--- config.mk ---
export PLATFORM = ihp-sg13g2
export DESIGN_NAME = arcade_menu_nav
export DESIGN_NICKNAME = d
export VERILOG_FILES = /design/src/rtl/arcade_menu_nav.sv
export SDC_FILE = /design/constraint.sdc
export NUM_CORES = 1
export LEC_CHECK = 0
export BUFFER_PORTS_ARGS = -buffer_cell sg13g2_buf_2
export CAP_MARGIN = 10
export CELL_PAD_IN_SITES_DETAIL_PLACEMENT = 0
export CELL_PAD_IN_SITES_GLOBAL_PLACEMENT = 2
export CORE_MARGIN = 20
export CORE_UTILIZATION = 44
export CTS_CLUSTER_DIAMETER = 80
export CTS_CLUSTER_SIZE = 5
export DETAILED_ROUTE_END_ITERATION = 6
export HOLD_SLACK_MARGIN = 0.06
export PLACE_DENSITY = 0.9
export SLEW_MARGIN = 20
export SYNTH_ARGS = -nofsm -noshare
export SYNTH_HDL_FRONTEND = slang
export SYNTH_SLANG_ARGS = --single-unit
--- constraint.sdc ---
create_clock -name clk -period 3.21 [get_ports clk]
set_input_delay 0 -clock clk [delete_from_list [all_inputs] [get_ports clk]]
set_output_delay 0 -clock clk [all_outputs]
set_load 0.005 [all_outputs]
--- src/rtl/arcade_menu_nav.sv ---
// Menu/session controller: wrap-around game selection with typematic repeat,
// center-press launch, registered button forwarding and long-hold exit.
module arcade_menu_nav #(
  parameter int NUM_GAMES    = 4,
  parameter int REPEAT_DELAY = 25_000_000,
  parameter int REPEAT_RATE  = 5_000_000,
  parameter int EXIT_HOLD    = 100_000_000,
  parameter int IDX_W        = $clog2(NUM_GAMES)
) (
  input  logic             clk,
  input  logic             rst,
  input  logic [4:0]       btn_pulse,
  input  logic [4:0]       btn_level,
  output logic [IDX_W-1:0] sel_idx,
  output logic             game_active,
  output logic             game_start,
  output logic             game_exit,
  output logic [4:0]       game_btn_pulse,
  output logic [4:0]       game_btn_level,
  output logic             dbg_state
);

  localparam int REP_MAX = (REPEAT_DELAY > REPEAT_RATE) ? REPEAT_DELAY : REPEAT_RATE;
  localparam int REP_W   = $clog2(REP_MAX + 1);
  localparam int EXIT_W  = $clog2(EXIT_HOLD);

  localparam logic [IDX_W-1:0]  SEL_LAST  = IDX_W'(NUM_GAMES - 1);
  localparam logic [REP_W-1:0]  REP_DLY   = REP_W'(REPEAT_DELAY);
  localparam logic [REP_W-1:0]  REP_RT    = REP_W'(REPEAT_RATE);
  localparam logic [REP_W-1:0]  REP_ONE   = REP_W'(1);
  localparam logic [EXIT_W-1:0] EXIT_LAST = EXIT_W'(EXIT_HOLD - 1);
  localparam logic [EXIT_W-1:0] EXIT_ONE  = EXIT_W'(1);

  typedef enum logic {MENU = 1'b0, PLAY = 1'b1} state_t;

  state_t            state_q, state_d;
  logic [IDX_W-1:0]  sel_q, sel_d, sel_prev, sel_next;
  logic              rep_arm_q, rep_arm_d;
  logic              rep_dir_q, rep_dir_d;     // 1 = down, 0 = up
  logic              rep_first_q, rep_first_d; // waiting for the initial delay
  logic [REP_W-1:0]  rep_cnt_q, rep_cnt_d, rep_tgt;
  logic              rep_hold;
  logic              exit_arm_q, exit_arm_d;
  logic [EXIT_W-1:0] exit_cnt_q, exit_cnt_d;
  logic              mask_q, mask_d;
  logic              launch, do_exit, fwd;
  logic              up_p, down_p;
  logic [4:0]        gbp_d, gbl_d;

  assign up_p     = btn_pulse[0];
  assign down_p   = btn_pulse[1];
  assign sel_prev = (sel_q == '0) ? SEL_LAST : sel_q - IDX_W'(1);
  assign sel_next = (sel_q == SEL_LAST) ? '0 : sel_q + IDX_W'(1);
  assign rep_tgt  = rep_first_q ? REP_DLY : REP_RT;

  always_comb begin
    state_d     = state_q;
    sel_d       = sel_q;
    rep_arm_d   = rep_arm_q;
    rep_dir_d   = rep_dir_q;
    rep_first_d = rep_first_q;
    rep_cnt_d   = rep_cnt_q;
    exit_arm_d  = exit_arm_q;
    exit_cnt_d  = exit_cnt_q;
    mask_d      = mask_q;
    launch      = 1'b0;
    do_exit     = 1'b0;
    rep_hold    = rep_dir_q ? (btn_level[1] & ~btn_level[0])
                            : (btn_level[0] & ~btn_level[1]);
    case (state_q)
      MENU: begin
        exit_arm_d = 1'b0;
        exit_cnt_d = '0;
        if (btn_pulse[4]) begin
          // Center wins over any simultaneous up/down: launch current index.
          state_d     = PLAY;
          launch      = 1'b1;
          mask_d      = 1'b1;
          rep_arm_d   = 1'b0;
          rep_first_d = 1'b0;
          rep_cnt_d   = '0;
        end else if (up_p ^ down_p) begin
          sel_d       = up_p ? sel_prev : sel_next;
          rep_arm_d   = 1'b1;
          rep_dir_d   = down_p;
          rep_first_d = 1'b1;
          rep_cnt_d   = REP_ONE;
        end else if (rep_arm_q) begin
          if (!rep_hold) begin
            rep_arm_d   = 1'b0;
            rep_first_d = 1'b0;
            rep_cnt_d   = '0;
          end else if (rep_cnt_q == rep_tgt) begin
            sel_d       = rep_dir_q ? sel_next : sel_prev;
            rep_first_d = 1'b0;
            rep_cnt_d   = REP_ONE;
          end else begin
            rep_cnt_d = rep_cnt_q + REP_ONE;
          end
        end
      end
      PLAY: begin
        rep_arm_d   = 1'b0;
        rep_first_d = 1'b0;
        rep_cnt_d   = '0;
        if (!btn_level[4]) mask_d = 1'b0;
        if (btn_pulse[4]) begin
          exit_arm_d = 1'b1;
          exit_cnt_d = EXIT_ONE;
        end else if (exit_arm_q) begin
          if (!btn_level[4]) begin
            exit_arm_d = 1'b0;
            exit_cnt_d = '0;
          end else if (exit_cnt_q == EXIT_LAST) begin
            // This cycle is the EXIT_HOLD-th consecutive held cycle.
            state_d    = MENU;
            do_exit    = 1'b1;
            exit_arm_d = 1'b0;
            exit_cnt_d = '0;
            mask_d     = 1'b0;
          end else begin
            exit_cnt_d = exit_cnt_q + EXIT_ONE;
          end
        end
      end
      default: state_d = MENU;
    endcase
  end

  // Forward only while both the sampling cycle and the next are in PLAY, so
  // neither the launch pulse nor the exiting hold reaches the game.
  always_comb begin
    fwd   = (state_q == PLAY) && (state_d == PLAY);
    gbp_d = fwd ? btn_pulse : 5'b0;
    gbl_d = fwd ? {btn_level[4] & ~mask_q, btn_level[3:0]} : 5'b0;
  end

  always_ff @(posedge clk) begin
    if (rst) begin
      state_q        <= MENU;
      sel_q          <= '0;
      rep_arm_q      <= 1'b0;
      rep_dir_q      <= 1'b0;
      rep_first_q    <= 1'b0;
      rep_cnt_q      <= '0;
      exit_arm_q     <= 1'b0;
      exit_cnt_q     <= '0;
      mask_q         <= 1'b0;
      game_active    <= 1'b0;
      game_start     <= 1'b0;
      game_exit      <= 1'b0;
      game_btn_pulse <= 5'b0;
      game_btn_level <= 5'b0;
    end else begin
      state_q        <= state_d;
      sel_q          <= sel_d;
      rep_arm_q      <= rep_arm_d;
      rep_dir_q      <= rep_dir_d;
      rep_first_q    <= rep_first_d;
      rep_cnt_q      <= rep_cnt_d;
      exit_arm_q     <= exit_arm_d;
      exit_cnt_q     <= exit_cnt_d;
      mask_q         <= mask_d;
      game_active    <= (state_d == PLAY);
      game_start     <= launch;
      game_exit      <= do_exit;
      game_btn_pulse <= gbp_d;
      game_btn_level <= gbl_d;
    end
  end

  assign sel_idx   = sel_q;
  assign dbg_state = state_q;

endmodule

==> impl_metrics.py, run 1 <==
metrics = {
    "critical_path": {
        "rr_endpoint": "mask_q",
        "cp_cell_sequence": "and4_1 > and4_1 > and4_1 > nand2_1 > a21oi_1 > nor3_1 > dlygate4sd3_1",
        "beginning_of_the_worst_register_to_register_path": "exit_cnt_q[1]",
        "cp_top_family": "simple AND/OR/NAND/NOR gates",
        "crit_path_start": "exit_cnt_q[1]",
        "r2r_slack_ps": 1490,
        "cp.required_ps": 3430,
        "critical_path.most_common_cell": "sg13g2_and4_1",
        "timing.setup.critical_path_class": "flop to flop",
        "crit_path_end_kind": "flop",
        "crit_buf_inv": 1,
        "critical_path.startpoint_type": "flop",
        "path_depth_of_the_worst_reg2reg_path": 7,
        "cpMaxStageDelayCell": "sg13g2_dlygate4sd3_1",
        "crit_path_max_incr_delay_ps": 380,
        "timing.critical_path.depth": 7,
        "crit_arrival_ps": 1930,
        "crit_fanout": 8,
    },
    "grt": {
        "grtUsageTotal_pct": 6.330,
        "grt_pass1_vias": 3513,
        "total_grt_overflow": 0,
        "grt_antenna_before_repair": 0,
        "pin_count_of_the_biggest_net_entering_global_routing": 17,
        "global_route_wire_length_before_repair_um": 21230,
    },
    "timing": {
        "rsz0062_at_grt": "false",
        "pins_over_their_fanout_limit": 1,
        "timing_worst_slew_pin_value_ps": 430.2,
        "slew_headroom_pct": 82.84,
        "final_period_minus_worst_setup_slack_ps": 1717,
        "final-max-slew-violation-count": 0,
        "timing.setup.tns_ps": 0,
        "final_min_period_over_clock_period_pct": 53.49,
        "setup-violations-final": 0,
        "finalClockSkew_ps": 7.845,
        "fmaxAchievable_mhz": 582.5,
        "hold_violations": 0,
        "layout_setup_ws_ps": 1493,
    },
    "floorplanning": {
        "die_h_um": 170.4,
        "num_tap_cells": 0,
        "count_of_standard_cell_rows": 33,
        "die-area_um2": 29050,
        "top_level_ports": 28,
        "coreArea_um2": 16230,
        "fp.dieW_um": 170.4,
        "start_util_pct": 46.14,
    },
    "cts": {
        "insertion_delay_ps": 340,
        "cts_bufs_inserted": 17,
        "cts-htree-levels": 4,
        "tritoncts": "done",
        "cts_sinks": 72,
        "clk_root_buffer_cell": "sg13g2_buf_4",
        "clk_pin_slew_worst_paths_ps": 40,
        "ctsLongestPathBuffers": 2,
    },
    "route": {
        "post-route-drc-count": 0,
        "drtAntennaViolNets": 0,
        "route.vias.total": 3437,
        "via_density_per_instance": 5.786,
        "detail_route.iter0.violations": 185,
        "firstDrtPassIters": 4,
        "route.detailed.wl_per_inst_um": 21.55,
        "wl_um": 12800,
    },
    "final_layout": {
        "antenna_cells_inserted": 0,
        "layout-area-overhead-vs-synth_pct": 15.08,
        "fin_nets": 600,
        "most-common-layout-cells": "sg13g2_dfrbpq_1 (72), sg13g2_tiehi (72), sg13g2_nor2_1 (49)",
        "share_of_final_layout_standard_cells_stronger_than_drive_strength_1_pct": 9.091,
    },
    "place": {
        "place.port_buffers": 27,
        "post-dp-hpwl_um": 9330,
        "dpl_worst_slack_ps": 1583,
        "routabilityCongestion": 0.4584,
    },
    "logic_synthesis": {
        "netlist_area_um2": 7486,
        "yosys_warnings": 1,
        "synth_area_leaders": "sg13g2_dfrbpq_1 (47%), sg13g2_nor2_1 (4.8%), sg13g2_a21oi_1 (4.6%)",
        "synthDistinctLibCells": 36,
        "seq_area_frac_synth_pct": 47.12,
        "synth_cells": 478,
        "synth.top_cell.area_share_pct": 47.12,
        "synth.avg_cell_area_um2": 15.66,
        "yosys_register_bits": 72,
        "library_cell_occupying_the_most_area_in_the_post_synthesis_netlist": "sg13g2_dfrbpq_1",
    },
    "power": {
        "max-vdd-ir-drop_mv": 4.322,
        "power_density_nw_per_um2": 227.6,
        "power.leakage_uw": 0.5079,
    },
    "worst_hold_path": {
        "hold_start": "btn_level[2]",
        "hold_path_class": "primary input to flop",
        "timing.hold.worst_endpoint": "game_btn_level[2]",
        "worstHoldPathCells": 3,
    },
    "run_status": {
        "violations": "fanout limit",
        "outcome": "finished with violations",
    },
    "flow_run": {
        "maxCapViolCount": 0,
    },
}
==> layout make-up <==
class | instances | area, um2
clock buffers | 17 | 391.9
repair buffers | 59 | 595.1
inverters | 21 | 114.3
flip-flops and latches | 72 | 3527
fillers | 948 | 7611
clock inverters | 8 | 43.55
tie cells | 72 | 522.5
multi-input cells | 345 | 3420
==> logic make-up (layout without fill, tap and decap cells) <==
family	count (synthesis)	in the layout	synth area share [%]
mux	4	4	0.9695
simple gates	239	239	30.22
xor+xnor	23	23	4.460
compound gates	79	79	10.03
other cells	1	72	0.09695
buf+inv	60	105	7.101
flops	72	72	47.12
==> layer usage <==
layer | GRT usage (%) | up-vias | share of wire, % | wire (um)
Metal1 | - | 1853 | - | -
Metal2 | 15.01 | 1521 | 49 | 6275
Metal3 | 10.77 | 63 | 49 | 6289
Metal4 | 0 | 0 | 1.8 | 234
Metal5 | 0 | - | 0 | 0
==> state kept, by name (all words and copies together) (netlist names) <==
name	cells
exit_cnt_q	27
game_btn_pulse	5
rep_cnt_q	25
game_start	1
mask_q	1
rep_dir_q	1
game_btn_level	5
dbg_state	1
rep_first_q	1
rep_arm_q	1
exit_arm_q	1
sel_idx	2
game_exit	1
==> Yosys cell counts <==
library cell / count
sg13g2_a21oi_2: 1
sg13g2_nand2b_2: 1
sg13g2_and4_1: 8
sg13g2_a21oi_1: 38
sg13g2_nor3_2: 1
sg13g2_nor2_1: 49
sg13g2_xnor2_1: 14
sg13g2_and3_1: 5
sg13g2_inv_1: 21
sg13g2_buf_2: 12
sg13g2_a22oi_1: 4
sg13g2_buf_8: 2
sg13g2_nor3_1: 21
sg13g2_nand2b_1: 9
sg13g2_nor2_2: 2
sg13g2_nor4_1: 13
sg13g2_a21o_1: 3
sg13g2_tiehi: 1
sg13g2_xor2_1: 9
sg13g2_nor4_2: 3
sg13g2_nand3_1: 24
sg13g2_nand4_1: 21
sg13g2_nand3b_1: 10
sg13g2_mux2_1: 4
sg13g2_dfrbpq_1: 72
sg13g2_buf_4: 11
sg13g2_and2_1: 15
sg13g2_or3_1: 2
sg13g2_or4_1: 3
sg13g2_o21ai_1: 31
sg13g2_buf_1: 14
sg13g2_a221oi_1: 2
sg13g2_nor2b_1: 11
sg13g2_nand2_1: 34
sg13g2_or2_1: 5
sg13g2_nor2b_2: 2
==> metrics by stage <==
step	hold WS (ps)	power (uW)	instance area, um2	instances	util (%)
finish	192.6	1961	8615	594	53.09
global route	161.7	2027	8615	594	53.09
CTS	171.4	1981	8615	594	53.09
detailed placement	154.7	1324	7967	556	49.10
global placement	149.8	1324	7967	556	49.10
floorplan	86.54	1303	8002	549	-
==> timing repair <==
item                      CTS  global route
setup buffers               0             0
resized for setup           0             0
hold endpoints to repair   29             0
hold buffers               13             0
==> how the worst max path moves through the flow <==
stage / end
2_1_floorplan: sel_idx[0]
3_3_place_gp: exit_cnt_q[23]
3_5_place_dp: exit_cnt_q[22]
4_1_cts: mask_q
5_1_grt: exit_cnt_q[23]
6_report: mask_q
==> power by group <==
group          total (uW)  internal (uW)  switching (uW)
logic                87.2           36.9            50.2
clock network         638            383             255
registers            1240           1230            6.07
==> worst min-delay path, cell delays in order <==
cell and delay (ps):
sg13g2_dlygate4sd3_1 360, sg13g2_buf_2 70, sg13g2_and2_1 60
Note: power is estimated with default switching activity, not from simulation.
==> run 2, diff against run 1 <==
--- a/config.mk
+++ b/config.mk
@@ -5,17 +5,18 @@
 export SDC_FILE = /design/constraint.sdc
 export NUM_CORES = 1
 export LEC_CHECK = 0
+export ABC_AREA = 1
 export BUFFER_PORTS_ARGS = -buffer_cell sg13g2_buf_2
 export CAP_MARGIN = 10
 export CELL_PAD_IN_SITES_DETAIL_PLACEMENT = 0
 export CELL_PAD_IN_SITES_GLOBAL_PLACEMENT = 2
 export CORE_MARGIN = 20
-export CORE_UTILIZATION = 44
+export CORE_UTILIZATION = 39
 export CTS_CLUSTER_DIAMETER = 80
 export CTS_CLUSTER_SIZE = 5
 export DETAILED_ROUTE_END_ITERATION = 6
 export HOLD_SLACK_MARGIN = 0.06
-export PLACE_DENSITY = 0.9
+export PLACE_DENSITY = 0.84
 export SLEW_MARGIN = 20
 export SYNTH_ARGS = -nofsm -noshare
 export SYNTH_HDL_FRONTEND = slang
==> constraint.sdc (replaced) <==
create_clock -name clk -period 1.7 [get_ports clk]
set_input_delay 0 -clock clk [delete_from_list [all_inputs] [get_ports clk]]
set_output_delay 0 -clock clk [all_outputs]
set_load 0.005 [all_outputs]
==> run 2 against run 1 <==
The run ends with fanout limit, setup timing unresolved; core utilization fell by 0.73 points; sequential share of layout area up 0.50 points; synthesized cell count fell by 2.9%; sequential cell count unchanged; sequential power up 87%; clock power grew 96%; total power rose by 90%.
==> impl_metrics.py, run 2 <==
metrics = {
    "cts": {
        "ctsLongestPathBuffers": 2,
        "tritoncts": "done",
        "insertion_delay_ps": 330,
        "cts_sinks": 72,
        "cts-htree-levels": 4,
        "clk_pin_slew_worst_paths_ps": 30,
        "clk_root_buffer_cell": "sg13g2_buf_4",
        "cts_bufs_inserted": 17,
    },
    "timing": {
        "final_period_minus_worst_setup_slack_ps": 1726,
        "timing_worst_slew_pin_value_ps": 368.9,
        "slew_headroom_pct": 85.29,
        "final-max-slew-violation-count": 0,
        "finalClockSkew_ps": 5.435,
        "final_min_period_over_clock_period_pct": 101.5,
        "layout_setup_ws_ps": -25.99,
        "pins_over_their_fanout_limit": 1,
        "setup-violations-final": 2,
        "rsz0062_at_grt": "true",
        "hold_violations": 0,
        "fmaxAchievable_mhz": 579.4,
    },
    "route": {
        "post-route-drc-count": 0,
        "firstDrtPassIters": 4,
        "drtAntennaViolNets": 0,
        "route.vias.total": 3322,
        "via_density_per_instance": 5.150,
        "wl_um": 11540,
        "detail_route.iter0.violations": 130,
        "route.detailed.wl_per_inst_um": 17.90,
    },
    "final_layout": {
        "layout_commonest_cell": "sg13g2_inv_1",
        "largest_register_ffs": 27,
        "antenna_cells_inserted": 0,
        "most-common-layout-cells": "sg13g2_inv_1 (86), sg13g2_tiehi (72), sg13g2_dfrbpq_1 (68)",
        "layout-area-overhead-vs-synth_pct": 27.13,
        "share_of_final_layout_standard_cells_stronger_than_drive_strength_1_pct": 12.56,
        "nFillCells": 1005,
        "max_flop_register": "exit_cnt_q",
        "leading_registers_by_flop_count": "exit_cnt_q x27, rep_cnt_q x25",
        "final_core_util_pct": 52.36,
        "fin_nets": 644,
        "final_area_um2": 8528,
        "stdcell_count": 645,
    },
    "critical_path": {
        "crit_path_max_incr_delay_ps": 200,
        "cpMaxStageDelayCell": "sg13g2_dfrbpq_2",
        "critical_path.startpoint_type": "flop",
        "cp_cell_sequence": "nand2_2 > nor3_2 > nand4_1 > nor3_2 > nand4_1 > nor3_2 > nand4_1 > buf_2 > nor3_2 > nand3_1 > buf_1 > nand3_1 > a21oi_1",
        "cp.required_ps": 1920,
        "crit_fanout": 4,
        "crit_path_end_kind": "flop",
        "timing.setup.critical_path_class": "flop to flop",
        "crit_arrival_ps": 1940,
        "critical_path.most_common_cell": "sg13g2_nor3_2",
    },
    "place": {
        "post-dp-hpwl_um": 8673,
        "placed_cells": 592,
        "place.port_buffers": 27,
        "dpl-instance-area_um2": 7702,
        "routabilityCongestion": 0.4531,
    },
    "floorplanning": {
        "num_tap_cells": 0,
        "die_h_um": 171.1,
        "count_of_standard_cell_rows": 33,
        "coreArea_um2": 16290,
        "die-area_um2": 29290,
        "start_util_pct": 41.19,
        "top_level_ports": 28,
        "fp.dieW_um": 171.1,
    },
    "grt": {
        "total_grt_overflow": 0,
        "grtUsageTotal_pct": 5.659,
        "grt_antenna_before_repair": 0,
        "grt_pass1_vias": 3477,
        "pin_count_of_the_biggest_net_entering_global_routing": 17,
        "global_route_wire_length_before_repair_um": 19150,
    },
    "power": {
        "power.leakage_uw": 0.5049,
        "max-vdd-ir-drop_mv": 4.148,
        "power.total_uw": 3724,
        "power_density_nw_per_um2": 436.7,
    },
    "logic_synthesis": {
        "netlist_top_cells_count": "sg13g2_inv_1 (82), sg13g2_dfrbpq_1 (72), sg13g2_nor2_1 (60), sg13g2_nand2_1 (59), sg13g2_nor3_1 (43)",
        "post-synth-top-count-cell": "sg13g2_inv_1",
        "synth.top_cell.area_share_pct": 52.58,
        "synth_area_leaders": "sg13g2_dfrbpq_1 (53%), sg13g2_inv_1 (6.7%), sg13g2_nor2_1 (6.5%)",
        "yosys_register_bits": 72,
        "seq_area_frac_synth_pct": 52.58,
        "yosys_warnings": 1,
        "library_cell_occupying_the_most_area_in_the_post_synthesis_netlist": "sg13g2_dfrbpq_1",
        "synth.avg_cell_area_um2": 14.46,
        "dominantRegCellSynth": "sg13g2_dfrbpq_1",
        "synthDistinctLibCells": 26,
        "synth_cells": 464,
        "netlist_area_um2": 6708,
    },
    "flow_run": {
        "maxCapViolCount": 0,
    },
    "worst_hold_path": {
        "hold_path_class": "primary input to flop",
    },
    "run_status": {
        "outcome": "finished with violations",
        "violations": "fanout limit, setup timing",
    },
}
==> run 2: cell types whose count changed after synthesis, sizes merged, moves of 11 or more <==
cell / previous run / this run
inv: 21 / 82
buf: 39 / 10
nand2: 34 / 61
nor3: 22 / 47
nor4: 16 / 1
and2: 15 / 2
o21ai: 31 / 19
nor2: 51 / 62
xnor2: 14 / 3
==> run 2: worst max-delay path, delay by kind of cell, from the launching register on <==
| family | cells | cell delay [ps] |
|---|---|---|
| AO/OA/AOI/OAI | 1 | 60 |
| AND/OR/NAND/NOR | 10 | 1120 |
| buffers and inverters | 2 | 230 |
| flip-flops | 1 | 200 |
==> run 2: routing by layer <==
metal / vias to the layer above / GRT usage [%] / wire [um]
Metal1: 1859 / - / -
Metal2: 1437 / 13.16 / 5849
Metal3: 26 / 9.823 / 5591
Metal4: 0 / 0 / 103
Metal5: - / 0 / 0
==> run 2: final timing paths <==
| path | depth (start not counted) | from | slack, ps | to |
|---|---|---|---|---|
| worst max-delay path | 13 | exit_cnt_q[0] | -30 | exit_cnt_q[25] |
| worst min register to register | 1 | mask_q | 280 | game_btn_level[4] |
| worst min-delay path | 3 | rst | 190 | exit_cnt_q[26] |
| worst max register to register | 13 | exit_cnt_q[0] | -30 | exit_cnt_q[25] |
==> run 2: cells by family (layout without fill, tap and decap cells) <==
kind of cell,Yosys count,in the layout,synth area share [%]
compound gates,68,68,9.870
xor+xnor,3,3,0.6492
buf+inv,92,202,7.736
flops,72,72,52.58
other cells,1,72,0.1082
simple gates,228,228,29.05
==> run 2: repair_timing <==
item	CTS	global route
hold endpoints to repair	33	0
hold buffers	11	0
setup buffers	1	9
endpoints found under the setup margin	2	11
gates resized for setup	2	22
pin swaps	0	13
==> run 2: power breakdown <==
group	internal (uW)	switching [uW]
logic	56.5	90.2
registers	2320	6.49
clock network	769	485
==> run 2: cell type report <==
type	instances	area, um2	share of cell area [%]
multi-input combinational	299	2723	31.94
clock inverter	8	43.55	0.5106
clock buffer	24	442.7	5.191
tie	72	522.5	6.128
sequential	72	3534	41.45
inverter	82	453.6	5.319
timing repair buffer	88	807.4	9.468
==> run 2: metrics by stage <==
step	TNS (ps)	setup slack [ps]	hold slack (ps)
CTS	0	2.447	172.7
global placement	0	25.51	153.2
floorplan	-189.0	-83.10	90.13
global route	-422.5	-109.5	157.0
finish	-41.72	-25.99	189.3
detailed placement	0	1.894	155.4
